File: src/rtl/idex_if.sv
// ID/EX register bus: decode-side inputs and execute-side outputs.
// The hazard controls travel with the bus they act on.
interface idex_if #(
    parameter int DATA_W     = 8,
    parameter int REG_ADDR_W = 3,
    parameter int ALUOP_W    = 3,
    parameter int CNT_W      = 8
);
    logic                  Stall_IDEX;
    logic                  Flush_IDEX;
    logic                  Valid_IFID;
    logic [DATA_W-1:0]     PCPlus1_IFID;
    logic [DATA_W-1:0]     ReadData1_ID;
    logic [DATA_W-1:0]     ReadData2_ID;
    logic [DATA_W-1:0]     Imm_ID;
    logic [REG_ADDR_W-1:0] Rs_ID;
    logic [REG_ADDR_W-1:0] Rt_ID;
    logic [REG_ADDR_W-1:0] Rd_ID;
    logic                  RegWrite_ID;
    logic                  MemRead_ID;
    logic                  MemWrite_ID;
    logic                  Link_ID;
    logic                  Slt_ID;
    logic                  Sgt_ID;
    logic [ALUOP_W-1:0]    ALUOp_ID;

    logic [DATA_W-1:0]     PCPlus1_IDEX;
    logic [DATA_W-1:0]     ReadData1_IDEX;
    logic [DATA_W-1:0]     ReadData2_IDEX;
    logic [DATA_W-1:0]     Imm_IDEX;
    logic [REG_ADDR_W-1:0] Rs_IDEX;
    logic [REG_ADDR_W-1:0] Rt_IDEX;
    logic [REG_ADDR_W-1:0] Rd_IDEX;
    logic                  RegWrite_IDEX;
    logic                  MemRead_IDEX;
    logic                  MemWrite_IDEX;
    logic                  Link_IDEX;
    logic                  Slt_IDEX;
    logic                  Sgt_IDEX;
    logic [ALUOP_W-1:0]    ALUOp_IDEX;
    logic                  lessthan_IDEX;
    logic                  greaterthan_IDEX;
    logic                  Valid_IDEX;
    logic                  SelConflict_IDEX;
    logic [CNT_W-1:0]      BubbleCount;

    modport master (
        output Stall_IDEX, Flush_IDEX, Valid_IFID, PCPlus1_IFID,
        output ReadData1_ID, ReadData2_ID, Imm_ID, Rs_ID, Rt_ID, Rd_ID,
        output RegWrite_ID, MemRead_ID, MemWrite_ID,
        output Link_ID, Slt_ID, Sgt_ID, ALUOp_ID,
        input  PCPlus1_IDEX, ReadData1_IDEX, ReadData2_IDEX, Imm_IDEX,
        input  Rs_IDEX, Rt_IDEX, Rd_IDEX,
        input  RegWrite_IDEX, MemRead_IDEX, MemWrite_IDEX,
        input  Link_IDEX, Slt_IDEX, Sgt_IDEX, ALUOp_IDEX,
        input  lessthan_IDEX, greaterthan_IDEX, Valid_IDEX,
        input  SelConflict_IDEX, BubbleCount
    );

    modport slave (
        input  Stall_IDEX, Flush_IDEX, Valid_IFID, PCPlus1_IFID,
        input  ReadData1_ID, ReadData2_ID, Imm_ID, Rs_ID, Rt_ID, Rd_ID,
        input  RegWrite_ID, MemRead_ID, MemWrite_ID,
        input  Link_ID, Slt_ID, Sgt_ID, ALUOp_ID,
        output PCPlus1_IDEX, ReadData1_IDEX, ReadData2_IDEX, Imm_IDEX,
        output Rs_IDEX, Rt_IDEX, Rd_IDEX,
        output RegWrite_IDEX, MemRead_IDEX, MemWrite_IDEX,
        output Link_IDEX, Slt_IDEX, Sgt_IDEX, ALUOp_IDEX,
        output lessthan_IDEX, greaterthan_IDEX, Valid_IDEX,
        output SelConflict_IDEX, BubbleCount
    );
endinterface

File: src/rtl/idex_stage_reg.sv
// ID/EX pipeline register with decode-side operand compare,
// stall/flush control and a saturating bubble counter.
module idex_stage_reg #(
    parameter int DATA_W     = 8,
    parameter int REG_ADDR_W = 3,
    parameter int ALUOP_W    = 3,
    parameter int SIGNED_CMP = 1,
    parameter int CNT_W      = 8
) (
    input logic clk,
    input logic rst_n,
    idex_if.slave bus
);

    typedef struct packed {
        logic [DATA_W-1:0]     pc;
        logic [DATA_W-1:0]     rd1;
        logic [DATA_W-1:0]     rd2;
        logic [DATA_W-1:0]     imm;
        logic [REG_ADDR_W-1:0] rs;
        logic [REG_ADDR_W-1:0] rt;
        logic [REG_ADDR_W-1:0] rd;
        logic                  reg_write;
        logic                  mem_read;
        logic                  mem_write;
        logic                  link;
        logic                  slt;
        logic                  sgt;
        logic [ALUOP_W-1:0]    alu_op;
        logic                  lt;
        logic                  gt;
        logic                  valid;
        logic                  sel_conflict;
    } idex_t;

    idex_t            idex_q, idex_d;
    logic [CNT_W-1:0] cnt_q, cnt_d;

    logic             lt_id, gt_id, conflict_id;
    logic [1:0]       sel_sum;
    logic             bubble;

    // Operand compare on the decode-stage values
    always_comb begin
        lt_id = 1'b0;
        gt_id = 1'b0;
        if (SIGNED_CMP != 0) begin
            lt_id = $signed(bus.ReadData1_ID) < $signed(bus.ReadData2_ID);
            gt_id = $signed(bus.ReadData1_ID) > $signed(bus.ReadData2_ID);
        end else begin
            lt_id = bus.ReadData1_ID < bus.ReadData2_ID;
            gt_id = bus.ReadData1_ID > bus.ReadData2_ID;
        end
    end

    // More than one forwarded-result source selected at once
    always_comb begin
        sel_sum = {1'b0, bus.Link_ID} + {1'b0, bus.Slt_ID}
                + {1'b0, bus.Sgt_ID};
        conflict_id = bus.Valid_IFID && (sel_sum > 2'd1);
    end

    // Next state: flush beats stall beats load
    always_comb begin
        idex_d = idex_q;
        cnt_d  = cnt_q;
        bubble = 1'b0;
        if (bus.Flush_IDEX) begin
            idex_d = '0;
            bubble = 1'b1;
        end else if (!bus.Stall_IDEX) begin
            idex_d.pc           = bus.PCPlus1_IFID;
            idex_d.rd1          = bus.ReadData1_ID;
            idex_d.rd2          = bus.ReadData2_ID;
            idex_d.imm          = bus.Imm_ID;
            idex_d.rs           = bus.Rs_ID;
            idex_d.rt           = bus.Rt_ID;
            idex_d.rd           = bus.Rd_ID;
            idex_d.alu_op       = bus.ALUOp_ID;
            idex_d.lt           = lt_id;
            idex_d.gt           = gt_id;
            idex_d.valid        = bus.Valid_IFID;
            idex_d.sel_conflict = conflict_id;
            idex_d.reg_write    = bus.Valid_IFID & bus.RegWrite_ID;
            idex_d.mem_read     = bus.Valid_IFID & bus.MemRead_ID;
            idex_d.mem_write    = bus.Valid_IFID & bus.MemWrite_ID;
            idex_d.link         = bus.Valid_IFID & bus.Link_ID;
            idex_d.slt          = bus.Valid_IFID & bus.Slt_ID;
            idex_d.sgt          = bus.Valid_IFID & bus.Sgt_ID;
            bubble              = !bus.Valid_IFID;
        end
        if (bubble && !(&cnt_q)) begin
            cnt_d = cnt_q + CNT_W'(1);
        end
    end

    // Pipeline register and bubble counter
    always_ff @(posedge clk or negedge rst_n) begin
        if (!rst_n) begin
            idex_q <= '0;
            cnt_q  <= '0;
        end else begin
            idex_q <= idex_d;
            cnt_q  <= cnt_d;
        end
    end

    assign bus.PCPlus1_IDEX     = idex_q.pc;
    assign bus.ReadData1_IDEX   = idex_q.rd1;
    assign bus.ReadData2_IDEX   = idex_q.rd2;
    assign bus.Imm_IDEX         = idex_q.imm;
    assign bus.Rs_IDEX          = idex_q.rs;
    assign bus.Rt_IDEX          = idex_q.rt;
    assign bus.Rd_IDEX          = idex_q.rd;
    assign bus.RegWrite_IDEX    = idex_q.reg_write;
    assign bus.MemRead_IDEX     = idex_q.mem_read;
    assign bus.MemWrite_IDEX    = idex_q.mem_write;
    assign bus.Link_IDEX        = idex_q.link;
    assign bus.Slt_IDEX         = idex_q.slt;
    assign bus.Sgt_IDEX         = idex_q.sgt;
    assign bus.ALUOp_IDEX       = idex_q.alu_op;
    assign bus.lessthan_IDEX    = idex_q.lt;
    assign bus.greaterthan_IDEX = idex_q.gt;
    assign bus.Valid_IDEX       = idex_q.valid;
    assign bus.SelConflict_IDEX = idex_q.sel_conflict;
    assign bus.BubbleCount      = cnt_q;

endmodule

File: src/flat_wrapper.sv
// flat-port wrapper written by rule: the top's interface ports become plain ports
module idex_stage_reg_flat 
#(
    parameter int DATA_W     = 8,
    parameter int REG_ADDR_W = 3,
    parameter int ALUOP_W    = 3,
    parameter int SIGNED_CMP = 1,
    parameter int CNT_W      = 8
)
  (clk, rst_n, bus_Stall_IDEX, bus_Flush_IDEX, bus_Valid_IFID, bus_PCPlus1_IFID, bus_ReadData1_ID, bus_ReadData2_ID, bus_Imm_ID, bus_Rs_ID, bus_Rt_ID, bus_Rd_ID, bus_RegWrite_ID, bus_MemRead_ID, bus_MemWrite_ID, bus_Link_ID, bus_Slt_ID, bus_Sgt_ID, bus_ALUOp_ID, bus_PCPlus1_IDEX, bus_ReadData1_IDEX, bus_ReadData2_IDEX, bus_Imm_IDEX, bus_Rs_IDEX, bus_Rt_IDEX, bus_Rd_IDEX, bus_RegWrite_IDEX, bus_MemRead_IDEX, bus_MemWrite_IDEX, bus_Link_IDEX, bus_Slt_IDEX, bus_Sgt_IDEX, bus_ALUOp_IDEX, bus_lessthan_IDEX, bus_greaterthan_IDEX, bus_Valid_IDEX, bus_SelConflict_IDEX, bus_BubbleCount);
  idex_if #(.DATA_W(DATA_W), .REG_ADDR_W(REG_ADDR_W), .ALUOP_W(ALUOP_W), .CNT_W(CNT_W)) bus_i ();
  input logic clk;
  input logic rst_n;
  input wire logic [$bits(bus_i.Stall_IDEX)-1:0] bus_Stall_IDEX;
  input wire logic [$bits(bus_i.Flush_IDEX)-1:0] bus_Flush_IDEX;
  input wire logic [$bits(bus_i.Valid_IFID)-1:0] bus_Valid_IFID;
  input wire logic [$bits(bus_i.PCPlus1_IFID)-1:0] bus_PCPlus1_IFID;
  input wire logic [$bits(bus_i.ReadData1_ID)-1:0] bus_ReadData1_ID;
  input wire logic [$bits(bus_i.ReadData2_ID)-1:0] bus_ReadData2_ID;
  input wire logic [$bits(bus_i.Imm_ID)-1:0] bus_Imm_ID;
  input wire logic [$bits(bus_i.Rs_ID)-1:0] bus_Rs_ID;
  input wire logic [$bits(bus_i.Rt_ID)-1:0] bus_Rt_ID;
  input wire logic [$bits(bus_i.Rd_ID)-1:0] bus_Rd_ID;
  input wire logic [$bits(bus_i.RegWrite_ID)-1:0] bus_RegWrite_ID;
  input wire logic [$bits(bus_i.MemRead_ID)-1:0] bus_MemRead_ID;
  input wire logic [$bits(bus_i.MemWrite_ID)-1:0] bus_MemWrite_ID;
  input wire logic [$bits(bus_i.Link_ID)-1:0] bus_Link_ID;
  input wire logic [$bits(bus_i.Slt_ID)-1:0] bus_Slt_ID;
  input wire logic [$bits(bus_i.Sgt_ID)-1:0] bus_Sgt_ID;
  input wire logic [$bits(bus_i.ALUOp_ID)-1:0] bus_ALUOp_ID;
  output wire logic [$bits(bus_i.PCPlus1_IDEX)-1:0] bus_PCPlus1_IDEX;
  output wire logic [$bits(bus_i.ReadData1_IDEX)-1:0] bus_ReadData1_IDEX;
  output wire logic [$bits(bus_i.ReadData2_IDEX)-1:0] bus_ReadData2_IDEX;
  output wire logic [$bits(bus_i.Imm_IDEX)-1:0] bus_Imm_IDEX;
  output wire logic [$bits(bus_i.Rs_IDEX)-1:0] bus_Rs_IDEX;
  output wire logic [$bits(bus_i.Rt_IDEX)-1:0] bus_Rt_IDEX;
  output wire logic [$bits(bus_i.Rd_IDEX)-1:0] bus_Rd_IDEX;
  output wire logic [$bits(bus_i.RegWrite_IDEX)-1:0] bus_RegWrite_IDEX;
  output wire logic [$bits(bus_i.MemRead_IDEX)-1:0] bus_MemRead_IDEX;
  output wire logic [$bits(bus_i.MemWrite_IDEX)-1:0] bus_MemWrite_IDEX;
  output wire logic [$bits(bus_i.Link_IDEX)-1:0] bus_Link_IDEX;
  output wire logic [$bits(bus_i.Slt_IDEX)-1:0] bus_Slt_IDEX;
  output wire logic [$bits(bus_i.Sgt_IDEX)-1:0] bus_Sgt_IDEX;
  output wire logic [$bits(bus_i.ALUOp_IDEX)-1:0] bus_ALUOp_IDEX;
  output wire logic [$bits(bus_i.lessthan_IDEX)-1:0] bus_lessthan_IDEX;
  output wire logic [$bits(bus_i.greaterthan_IDEX)-1:0] bus_greaterthan_IDEX;
  output wire logic [$bits(bus_i.Valid_IDEX)-1:0] bus_Valid_IDEX;
  output wire logic [$bits(bus_i.SelConflict_IDEX)-1:0] bus_SelConflict_IDEX;
  output wire logic [$bits(bus_i.BubbleCount)-1:0] bus_BubbleCount;
  assign bus_i.Stall_IDEX = bus_Stall_IDEX;
  assign bus_i.Flush_IDEX = bus_Flush_IDEX;
  assign bus_i.Valid_IFID = bus_Valid_IFID;
  assign bus_i.PCPlus1_IFID = bus_PCPlus1_IFID;
  assign bus_i.ReadData1_ID = bus_ReadData1_ID;
  assign bus_i.ReadData2_ID = bus_ReadData2_ID;
  assign bus_i.Imm_ID = bus_Imm_ID;
  assign bus_i.Rs_ID = bus_Rs_ID;
  assign bus_i.Rt_ID = bus_Rt_ID;
  assign bus_i.Rd_ID = bus_Rd_ID;
  assign bus_i.RegWrite_ID = bus_RegWrite_ID;
  assign bus_i.MemRead_ID = bus_MemRead_ID;
  assign bus_i.MemWrite_ID = bus_MemWrite_ID;
  assign bus_i.Link_ID = bus_Link_ID;
  assign bus_i.Slt_ID = bus_Slt_ID;
  assign bus_i.Sgt_ID = bus_Sgt_ID;
  assign bus_i.ALUOp_ID = bus_ALUOp_ID;
  assign bus_PCPlus1_IDEX = bus_i.PCPlus1_IDEX;
  assign bus_ReadData1_IDEX = bus_i.ReadData1_IDEX;
  assign bus_ReadData2_IDEX = bus_i.ReadData2_IDEX;
  assign bus_Imm_IDEX = bus_i.Imm_IDEX;
  assign bus_Rs_IDEX = bus_i.Rs_IDEX;
  assign bus_Rt_IDEX = bus_i.Rt_IDEX;
  assign bus_Rd_IDEX = bus_i.Rd_IDEX;
  assign bus_RegWrite_IDEX = bus_i.RegWrite_IDEX;
  assign bus_MemRead_IDEX = bus_i.MemRead_IDEX;
  assign bus_MemWrite_IDEX = bus_i.MemWrite_IDEX;
  assign bus_Link_IDEX = bus_i.Link_IDEX;
  assign bus_Slt_IDEX = bus_i.Slt_IDEX;
  assign bus_Sgt_IDEX = bus_i.Sgt_IDEX;
  assign bus_ALUOp_IDEX = bus_i.ALUOp_IDEX;
  assign bus_lessthan_IDEX = bus_i.lessthan_IDEX;
  assign bus_greaterthan_IDEX = bus_i.greaterthan_IDEX;
  assign bus_Valid_IDEX = bus_i.Valid_IDEX;
  assign bus_SelConflict_IDEX = bus_i.SelConflict_IDEX;
  assign bus_BubbleCount = bus_i.BubbleCount;
  idex_stage_reg #(.DATA_W(DATA_W), .REG_ADDR_W(REG_ADDR_W), .ALUOP_W(ALUOP_W), .SIGNED_CMP(SIGNED_CMP), .CNT_W(CNT_W)) u_core (.clk(clk), .rst_n(rst_n), .bus(bus_i));
endmodule
File: config.mk
export PLATFORM = ihp-sg13g2
export DESIGN_NAME = idex_stage_reg_flat
export DESIGN_NICKNAME = d
export VERILOG_FILES = /design/src/rtl/idex_if.sv /design/src/rtl/idex_stage_reg.sv /design/src/flat_wrapper.sv
export SDC_FILE = /design/constraint.sdc
export NUM_CORES = 1
export LEC_CHECK = 0
export BUFFER_PORTS_ARGS = -buffer_cell sg13g2_buf_2
export CORE_ASPECT_RATIO = 0.7
export CORE_UTILIZATION = 46
export CTS_BUF_LIST = sg13g2_buf_2 sg13g2_buf_4 sg13g2_buf_8
export DETAILED_ROUTE_END_ITERATION = 8
export PLACE_DENSITY_LB_ADDON = 0.05
export SLEW_MARGIN = 30
export SYNTH_ARGS = -nofsm -noshare
export SYNTH_HDL_FRONTEND = slang
export SYNTH_SLANG_ARGS = --single-unit
File: constraint.sdc
create_clock -name clk -period 0.9 [get_ports clk]
set_clock_uncertainty 0.05 [all_clocks]
set_input_delay 0.045 -clock clk [delete_from_list [all_inputs] [get_ports clk]]
set_output_delay 0.045 -clock clk [all_outputs]
set_load 0.1 [all_outputs]
### Word level (Yosys, flattened, before mapping)

Cells that the tools add are included.

| word-level totals | value |
|---|---|
| register bits | 62 |
| logic and storage cells | 41 |

| operators by class | value |
|---|---|
| bitwise gates (word level) | 6 |
| add/subtract/negate cells | 3 |
| equal/unequal tests | 1 |
| muxes and demuxes | 4 |
| reductions and logical operators | 5 |
| $lt $le $gt $ge | 3 |

Operators with widths:

| operator | count |
|---|---|
| 54-bit 2-to-1 mux | 2 |
| 8-bit by 1-bit adder with 8-bit output (second input constant) | 1 |
| 8-bit greater-than comparator | 1 |
| 8-bit < comparator | 1 |
| 8-bit AND reduction | 1 |
| 1-bit AND | 6 |
| 1-bit by 1-bit adder with 2-bit output | 1 |
| 2-bit by 1-bit adder with 2-bit output | 1 |
| 2-bit by 1-bit greater-than comparator with 1-bit output (second input constant) | 1 |
| 1-bit logical AND | 2 |
| 1-bit zero test | 2 |
| 1-bit 2-to-1 mux | 2 |
| 2-bit by 1-bit inequality test with 1-bit output (second input constant) | 1 |

### Logic depth before layout (Yosys ltp)

Gate-level depths: netlist of the first run.

| depth | value |
|---|---|
| depth after elaboration | 6 |
| gate-level depth with buffers | 6 |

### Least setup slack after synthesis of the first run

OpenSTA, ideal clock, no wires.

| timing | value |
|---|---|
| path type | register to register |
| from | reg u_core.cnt_q[2] (netlist: u_core.bus.BubbleCount[2]) |
| to | reg u_core.cnt_q[4] (netlist: u_core.bus.BubbleCount[4]) |
| library setup time | 0.139 ns |
| path buffers | 0 |
| required time | 0.711 ns |
| arrival time | 1.099 ns |
| cell stages (with the launch flop) | 6 |
| slack | -0.388 ns |
| path through | dfrbpq_1 > nand3_1 > nor4_2 > nor3_2 > nand3_1 > xnor2_1 |

| between the ends | value |
|---|---|
| cells in the longest elaborated chain, start to end | 3 |

RTL lines:

| what | RTL line | RTL |
|---|---|---|
| start: declaration | idex_stage_reg.sv:37 | `logic [CNT_W-1:0] cnt_q, cnt_d;` |
| start signal: assignment | idex_stage_reg.sv:104 | `cnt_q <= cnt_d;` |
| branches (longest 3 deep; another with 8-bit by 1-bit adder with 8-bit output) | - |  |

Several ways; the timed one is not identified.
A chain may end at the register's enable or synchronous reset.

### Worst setup path after layout of the first run

| timing | value |
|---|---|
| from | reg u_core.cnt_q[0] (netlist: u_core.bus.BubbleCount[0]) |
| to | reg u_core.cnt_q[2] (netlist: u_core.bus.BubbleCount[2]) |

The elaborated chain is that of the path after synthesis.

==> results of run 1 <==
==> cell families after synthesis <==
family,count (synthesis)
buffers and inverters,25
multiplexers,1
AO/OA/AOI/OAI,64
XOR/XNOR,9
AND/OR/NAND/NOR,141
flip-flops,62
==> layer usage <==
layer	share of wire [%]	wire length [µm]	global-route usage, %
Metal2	54	6891	22.07
Metal3	45	5827	14.19
Metal4	1.0	131	0
Metal5	0	0	0
==> area by class of cell <==
class	count	area (µm²)	area share, %
clock buffers	30	509.8	6.267
flip-flops and latches	62	3054	37.53
multi-input cells	215	2005	24.64
inverters	7	38.10	0.4683
repair buffers	225	2518	30.95
clock inverters	2	10.89	0.1338
==> worst min path at each step <==
| stage | startpoint | to |
|---|---|---|
| after floorplan | rst_n | u_core.bus.ALUOp_IDEX[0] |
| after CTS | bus_Valid_IFID | u_core.bus.MemWrite_IDEX |
| final | bus_Flush_IDEX | u_core.bus.Imm_IDEX[0] |
| after global placement | bus_Imm_ID[3] | u_core.bus.Imm_IDEX[3] |
| after detailed placement | bus_Rs_ID[0] | u_core.bus.Rs_IDEX[0] |
| after global routing | bus_Flush_IDEX | u_core.bus.Imm_IDEX[0] |
==> worst register-to-register path: stages, from the launching register on <==
cell      delay, ns
dfrbpq_2       0.19
nand3_1        0.13
nor4_2         0.20
nor3_2         0.10
buf_1          0.09
xor2_1         0.09
==> per-stage QoR <==
step                      cell area [µm²]  hold WS [ns]
after floorplan                      5202       0.09201
after global placement               6565        0.1744
final                                8136      -0.02297
after detailed placement             6565        0.1791
after global routing                 8136      0.009916
after CTS                            8116       0.01703
==> power groups by stage <==
stage          Sequential (µW)  Combinational [µW]  Clock, µW
2_1_floorplan             5210                 346          0
3_3_place_gp              4230                1840          0
3_5_place_dp              4240                1850          0
4_1_cts                   4200                2170       2490
5_1_grt                   4230                2360       2620
6_report                  4210                2250       2460
==> timing repair <==
action	4_1_cts	5_1_grt
setup buffers	4	2
endpoints found under the setup margin	10	23
hold buffers	58	0
pin swaps	2	7
hold endpoints to repair	55	0
gates resized for setup	8	14
==> synth_stat cells (2+ instances only) <==
master,number,share of area (%)
o21ai_1,5,0.87
nor2b_1,5,0.87
a221oi_1,2,0.56
or3_1,2,0.49
nand3_1,3,0.52
nand2b_1,52,9.1
nand3b_1,6,1.5
inv_1,7,0.73
xor2_1,5,1.4
a21oi_1,53,9.3
dfrbpq_1,62,59
nor3_1,3,0.52
nand2_1,58,8.1
buf_1,16,2.2
xnor2_1,4,1.1
nor2_1,7,0.98
a21o_1,3,0.73
==> flip-flops by register name, indices dropped and copies added (netlist names), 8 cells and up <==
| signal | cells |
|---|---|
| u_core.bus.BubbleCount | 8 |
| u_core.bus.PCPlus1_IDEX | 8 |
| u_core.bus.ReadData2_IDEX | 8 |
| u_core.bus.ReadData1_IDEX | 8 |
| u_core.bus.Imm_IDEX | 8 |
==> results_dict.tcl, run 1 <==
set metrics [dict create \
    status "finished with violations" \
    violations "negative hold slack, max-fanout violations, negative setup slack" \
    io_buffer_count 116 \
    final_nets 583 \
    hold_path.class "input pin to flop" \
    vias_per_cell 5.229 \
    grt_setup_unrepaired "true" \
    worstPathMaxFanout 4 \
    power_frac_comb_pct 25.2 \
    crit_required_ns 1.07 \
    max_clock_freq_mhz 1045 \
    critPathKind "flop to flop" \
    drc 0 \
    die_area_um2 20050 \
    cts_buffer_depth 2 \
    startpoint_type "flop" \
    drv_slew 0 \
    setup_viol 6 \
    fillers 487 \
    final_common_cell "buf_2" \
    cts_root_buffer "buf_4" \
    cts_tree "done" \
    synth_simple_gate_area_share_pct 23.50 \
    tapCellCount 0 \
    seqPwrFrac_pct 47.2 \
    post-route-util_pct 74.13 \
    switchingPower_uw 2382 \
    num_rows 23 \
    core_um2 10980 \
    min_path_cells 3 \
    die_w_um 161.9 \
    pwr_density_cell_nw_per_um2 1096 \
    worst_slack_ns -0.05699 \
    drt_wl_total_mm 12.85 \
    final_cell_mix "buf_2, nand2_1, dlygate4sd3_1" \
    crit_arrival_ns 1.12 \
    fin_crit_ns 0.9570 \
    syn_to_final_growth_pct 56.84 \
    dp_cells 451 \
    clkLatencyLatePin_ns 0.33 \
    r2r_slack_ns -0.06 \
    cp_slowest_cell "nor4_2" \
    syn_area_per_cell_um2 17.18 \
    worst_hold_slack_ns -0.02297 \
    ys_seq_area_share_pct 58.55 \
    max-cap-violations 0 \
    final_hold_viol_count 3 \
    tns_ns -0.1922 \
    antenna_cells 0 \
    netlist_area_um2 5187 \
    h-tree-depth 4 \
    ios 117 \
    slew-limit-headroom_pct 90.83 \
    grt_start_max_net_pins 17 \
    grt_use_total_pct 8.847 \
    cpPeakStageDelay_ns 0.20 \
    fanout_violations 1 \
    die_h_um 123.8 \
    antenna_found_initial 0 \
    cp_cell_sequence "nand3_1 -> nor4_2 -> nor3_2 -> buf_1 -> xor2_1" \
    synth.distinct_cells 26 \
    synth-xor-area-share_pct 2.518 \
    crit_cells 5 \
    grt_pass1_wl_mm 19.93 \
    synth_seq_cells 62 \
    drt_first_iter_violations 120 \
    grt-ovfl-total 0 \
    ff2ff_path_depth 5 \
    cts.sinks 62 \
    wl_per_cell_um 23.75 \
    max-vdd-ir-drop_mv 16.79 \
    timing.critical_path.to "u_core.bus.BubbleCount[2]" \
    pre_cts_ws_ns -0.02815 \
    start_util_pct 47.26 \
    synth_comb_area_leader "simple AND/OR/NAND/NOR gates" \
    worstMarginPinSlew_ns 0.2299 \
    cp-end-kind "flop" \
    leakage_uw 0.2502 \
    synth_ff_type "dfrbpq_1" \
    crit_start "u_core.bus.BubbleCount[0]" \
    r2r_end "u_core.bus.BubbleCount[2]" \
    globalplace.congestion 0.5182 \
    crit-reg2reg-launch "u_core.bus.BubbleCount[0]" \
    p_int_uw 6532 \
    place_hpwl_mm 9.204 \
    p_clk_share_pct 27.6 \
    ant_nets 0 \
    synthMuxAreaShare_pct 0.3498 \
    swShare_pct 26.72 \
    crit_buf_inv 1 \
    drt-pass1-iter-count 4 \
    clk_pin_slew_worst_paths_ns 0.03 \
    vias 2829 \
    grt_pass1_vias 3054 \
    total_power_uw 8914 \
    final_cells 541 \
    ys_warn_count 1 \
    synth_compound_area_share_pct 11.65 \
    drive_gt1_share_pct 31.79 \
    synth_nets 357 \
    crit_family "simple AND/OR/NAND/NOR gates" \
    period_share_pct 106.3 \
    synth_cells 302 \
    cts_buffers 17 \
]
(Power assumes the default switching activity.)
==> inputs of run 2 (changes only) <==
--- a/config.mk
+++ b/config.mk
@@ -10,6 +10,7 @@
 export CORE_UTILIZATION = 46
 export CTS_BUF_LIST = sg13g2_buf_2 sg13g2_buf_4 sg13g2_buf_8
 export DETAILED_ROUTE_END_ITERATION = 8
+export MAX_ROUTING_LAYER = Metal4
 export PLACE_DENSITY_LB_ADDON = 0.05
 export SLEW_MARGIN = 30
 export SYNTH_ARGS = -nofsm -noshare
==> run 2 against run 1 <==
  * The flow still finishes with violations (negative hold slack, max-fanout violations, negative setup slack)
  * Sequential power about the same
  * Utilization about the same
  * Fmax up 0.23%
  * Clock-buffer cell count unchanged
  * Combinational power about the same
  * Critical path type unchanged
  * Critical endpoint unchanged
  * Largest power group unchanged
==> results_dict.tcl, run 2 (same netlist as run 1, synthesis figures left out) <==
set metrics [dict create \
    grt-ovfl-total 0 \
    grt_pass1_wl_mm 20.05 \
    io_buffer_count 116 \
    drive_gt1_share_pct 31.61 \
    syn_to_final_growth_pct 56.91 \
    final_cells 541 \
    hold_path.class "input pin to flop" \
    r2r_end "u_core.bus.BubbleCount[2]" \
    fin_crit_ns 0.9548 \
    crit_required_ns 1.07 \
    drt_wl_total_mm 12.88 \
    clkLatencyLatePin_ns 0.33 \
    die_h_um 123.8 \
    worstMarginPinSlew_ns 0.2284 \
    final_hold_viol_count 2 \
    r2r_slack_ns -0.05 \
    wl_per_cell_um 23.81 \
    cpPeakStageDelay_ns 0.20 \
    ff2ff_path_depth 5 \
    start_util_pct 47.26 \
    critPathKind "flop to flop" \
    violations "negative hold slack, max-fanout violations, negative setup slack" \
    final_cell_mix "buf_2, nand2_1, dlygate4sd3_1" \
    antenna_found_initial 0 \
    worstHoldStart "bus_Flush_IDEX" \
    cp_cell_sequence "nand3_1 -> nor4_2 -> nor3_2 -> buf_1 -> xor2_1" \
    antenna_cells 0 \
    final_nets 583 \
    cts_buffer_depth 2 \
    tapCellCount 0 \
    period_share_pct 106.1 \
    crit-reg2reg-launch "u_core.bus.BubbleCount[0]" \
    drt-metal2-wl_mm 6.919 \
    wl_metal4_um 110 \
    drt_first_iter_violations 131 \
    vias 2792 \
    vias_per_cell 5.161 \
    pwr_density_cell_nw_per_um2 1095 \
    max_clock_freq_mhz 1047 \
    status "finished with violations" \
    grt_start_max_net_pins 17 \
    min_path_cells 3 \
    drc 0 \
    die_w_um 161.9 \
    cts.sinks 62 \
    core_um2 10980 \
    leakage_uw 0.2503 \
    num_rows 23 \
    cts_buffers 17 \
    drv_slew 0 \
    worstPathMaxFanout 4 \
    fanout_violations 1 \
    crit_arrival_ns 1.12 \
    max-vdd-ir-drop_mv 16.67 \
    cts_root_buffer "buf_4" \
    cp_slowest_cell "nor4_2" \
    final_common_cell "buf_2" \
    worst_hold_slack_ns -0.02312 \
    startpoint_type "flop" \
    h-tree-depth 4 \
    die_area_um2 20050 \
    tns_ns -0.1842 \
    hold_end "u_core.bus.Imm_IDEX[0]" \
    cts_tree "done" \
    dp_cells 451 \
    routed-wl-metal3_mm 5.853 \
    grt_use_total_pct 12.30 \
    slew-limit-headroom_pct 90.89 \
    ios 117 \
    globalplace.congestion 0.6451 \
    setup_viol 6 \
    cp-end-kind "flop" \
    clk_pin_slew_worst_paths_ns 0.03 \
    ant_nets 0 \
    grt_pass1_vias 3075 \
    drt-pass1-iter-count 4 \
    worst_slack_ns -0.05481 \
    place_hpwl_mm 9.204 \
    max-cap-violations 0 \
    grt_setup_unrepaired "true" \
]
## run 2: cell types whose count changed in the layout (fill, tap and decap cells not counted)
cell,previous run,this run
buf_2,125,123
buf_1,44,45
buf_4,6,7
## run 2: worst max-delay path by stage
stage                                         start                        end  slack, ns  cells after the start
after floorplan           u_core.bus.BubbleCount[1]  u_core.bus.BubbleCount[4]      -0.15                      5
after global placement    u_core.bus.BubbleCount[1]  u_core.bus.BubbleCount[2]      0.007                      5
after detailed placement  u_core.bus.BubbleCount[1]  u_core.bus.BubbleCount[2]      -0.03                      5
after CTS                 u_core.bus.BubbleCount[1]  u_core.bus.BubbleCount[2]      -0.02                      5
after global routing      u_core.bus.BubbleCount[0]  u_core.bus.BubbleCount[2]      -0.10                      5
final                     u_core.bus.BubbleCount[0]  u_core.bus.BubbleCount[2]      -0.05                      5
## run 2: power breakdown
part	switching (µW)	internal [µW]
registers	97.1	4110
clock network	838	1620
logic	1450	799
total	2380	6530
## run 2: layout make-up
cell class	instances	area (µm²)
sequential	62	3054
fill	487	2836
timing repair buffer	225	2522
multi-input combinational	215	2005
clock buffer	30	509.8
inverter	7	38.10
clock inverter	2	10.89
## run 2: metal layers
metal   vias to the layer above  track usage (%)  share of wire, %
Metal5                        -                -                 0
Metal2                     1265            22.21                54
Metal4                        0                0              0.85
Metal3                       20            14.15                45
Metal1                     1507                -                 -
## run 2: timing repair
action                                  in CTS  in global routing
hold buffers                                58                  0
setup buffers                                4                  2
endpoints found under the setup margin      10                 24
resized for setup                            8                 14
pin swaps                                    2                  7
endpoints found under the hold margin       55                  0
## run 2: worst max-delay path, delay by kind of cell, from the launching register on
family                    cells  cell delay (ns)
and+or+nand+nor               3             0.42
DFF                           1             0.19
buffers and inverters         1             0.09
xor gates and xnor gates      1             0.09
## run 2: through the flow
step                hold WS, ns  cell area, µm²  total power (µW)  setup slack (ns)  utilization (%)
floorplan               0.09201            5202              5556           -0.1510                -
global placement         0.1744            6565              6075          0.006858            59.81
detailed placement       0.1791            6565              6094          -0.02815            59.81
CTS                     0.01703            8116              8861          -0.02009            73.95
global route           0.009615            8139              9201           -0.1046            74.16
finish                 -0.02312            8139              8909          -0.05481            74.16
==> inputs of run 3 (changes only) <==
--- a/config.mk
+++ b/config.mk
@@ -6,7 +6,7 @@
 export NUM_CORES = 1
 export LEC_CHECK = 0
 export BUFFER_PORTS_ARGS = -buffer_cell sg13g2_buf_2
-export CORE_ASPECT_RATIO = 0.7
+export CORE_ASPECT_RATIO = 1.5
 export CORE_UTILIZATION = 46
 export CTS_BUF_LIST = sg13g2_buf_2 sg13g2_buf_4 sg13g2_buf_8
 export DETAILED_ROUTE_END_ITERATION = 8
==> run 3 against run 2 <==
  * The flow still finishes with violations (negative hold slack, max-fanout violations, negative setup slack)
  * Non-clock buffer count decreased by 3
  * Clock-buffer cell count unchanged
  * Critical path depth did not move
  * Critical endpoint is now u_core.bus.BubbleCount[4]
  * Register-to-register slack better by 0.04 ns
  * Critical path type unchanged
  * Flip-flop and latch count unchanged
==> results_dict.tcl, run 3 (same netlist as run 1, synthesis figures left out) <==
set metrics [dict create \
    status "finished with violations" \
    violations "negative hold slack, max-fanout violations, negative setup slack" \
    total_power_uw 8877 \
    cts_buffers 17 \
    max-cap-violations 0 \
    ios 117 \
    final_common_cell "buf_2" \
    cpMostUsedCell "nand3_1" \
    fanout_violations 1 \
    final_hold_viol_count 3 \
    max-vdd-ir-drop_mv 10.66 \
    globalplace.congestion 0.6310 \
    final_cells 538 \
    drc 0 \
    cp_cell_sequence "nand3_1 -> nor4_2 -> nor3_2 -> nand3_1 -> xnor2_1" \
    io_buffer_count 116 \
    worstMarginPinSlew_ns 0.2318 \
    cts.sinks 62 \
    worstPathMaxFanout 4 \
    pre_cts_ws_ns -0.01630 \
    leakage_uw 0.2554 \
    post-route-util_pct 72.66 \
    clk_pin_slew_worst_paths_ns 0.03 \
    cp-end-kind "flop" \
    worst_slack_ns -0.01702 \
    cts_root_buffer "buf_4" \
    drv_slew 0 \
    startpoint_type "flop" \
    cp_slowest_cell "dfrbpq_2" \
    die_area_um2 20090 \
    die_h_um 165.1 \
    syn_to_final_growth_pct 55.54 \
    h-tree-depth 4 \
    dp_cells 451 \
    slew-limit-headroom_pct 90.76 \
    pwr_density_cell_nw_per_um2 1100 \
    fin_area_um2 8069 \
    cts_buffer_depth 2 \
    antenna_cells 0 \
    cpPeakStageDelay_ns 0.19 \
    setup_viol 3 \
    core_um2 11100 \
    start_util_pct 46.72 \
    vias_per_cell 5.303 \
    grt_start_max_net_pins 17 \
    die_w_um 121.7 \
    drt_first_iter_violations 129 \
    crit_required_ns 1.05 \
    wl_per_cell_um 23.56 \
    grt_pass1_vias 3028 \
    drive_gt1_share_pct 30.67 \
    grt_pass1_wl_mm 19.61 \
    worst_hold_slack_ns -0.01762 \
    antenna_found_initial 0 \
    max_clock_freq_mhz 1090 \
    grt_setup_unrepaired "true" \
    critPathKind "flop to flop" \
    grt_use_total_pct 12.31 \
    drt_wl_total_mm 12.68 \
    vias 2853 \
    final_nets 580 \
    num_rows 34 \
    grt-ovfl-total 0 \
    final_cell_mix "buf_2, nand2_1, dlygate4sd3_1, dfrbpq_1, a21oi_1" \
    fin_crit_ns 0.9170 \
    post_dp_cell_area_um2 6541 \
    clkLatencyLatePin_ns 0.33 \
    hold_path.class "input pin to flop" \
    crit_arrival_ns 1.07 \
    period_share_pct 101.9 \
    place_hpwl_mm 9.234 \
    ant_nets 0 \
    cts_tree "done" \
    tapCellCount 0 \
    drt-pass1-iter-count 4 \
]
run 3: routing by layer:
layer   track usage [%]  routed length (µm)
Metal5                -                   0
Metal4                0                 169
Metal3            11.80                4670
Metal2            25.26                7835
run 3: layout make-up:
| cell class | count | area (µm²) |
|---|---|---|
| sequential | 62 | 3052 |
| fill | 521 | 3035 |
| timing repair buffer | 222 | 2464 |
| multi-input combinational | 215 | 1994 |
| clock buffer | 30 | 509.8 |
| inverter | 7 | 38.10 |
| clock inverter | 2 | 10.89 |
run 3: worst paths after layout:
| path | to | slack, ns | depth (start not counted) | from |
|---|---|---|---|---|
| min reg2reg | u_core.bus.ReadData1_IDEX[0] | 0.25 | 2 | u_core.bus.ReadData1_IDEX[0] |
| max reg2reg | u_core.bus.BubbleCount[4] | -0.02 | 5 | u_core.bus.BubbleCount[0] |
| max in group asynchronous | u_core.bus.ReadData1_IDEX[7] | 0.21 | 4 | rst_n |
| max | u_core.bus.BubbleCount[4] | -0.02 | 5 | u_core.bus.BubbleCount[0] |
| min | u_core.bus.ReadData2_IDEX[5] | -0.02 | 3 | bus_Flush_IDEX |
| min in group asynchronous | u_core.bus.BubbleCount[0] | 0.28 | 2 | rst_n |
run 3: critical path, delay by kind of cell (launching register included):
| family | cells | cell delay (ns) |
|---|---|---|
| DFF | 1 | 0.19 |
| and+or+nand+nor | 4 | 0.45 |
| xor gates and xnor gates | 1 | 0.09 |
run 3: per-stage QoR:
step                 TNS, ns  hold slack [ns]
global placement           0           0.1749
CTS                        0         0.003081
finish              -0.03258         -0.01762
detailed placement  -0.02542           0.1805
floorplan            -0.9113          0.09201
global route         -0.2279         0.001504
run 3: power breakdown:
| group | internal [µW] | switching (µW) |
|---|---|---|
| logic | 783 | 1420 |
| clock network | 1620 | 840 |
| registers | 4110 | 103 |
run 3: timing repair:
action                                 in CTS  in global routing
gates resized for setup                     7                 13
setup endpoints to repair                   6                 18
endpoints found under the hold margin      55                  0
setup buffers                               1                  3
hold buffers                               61                  0
pin swaps                                   2                 13
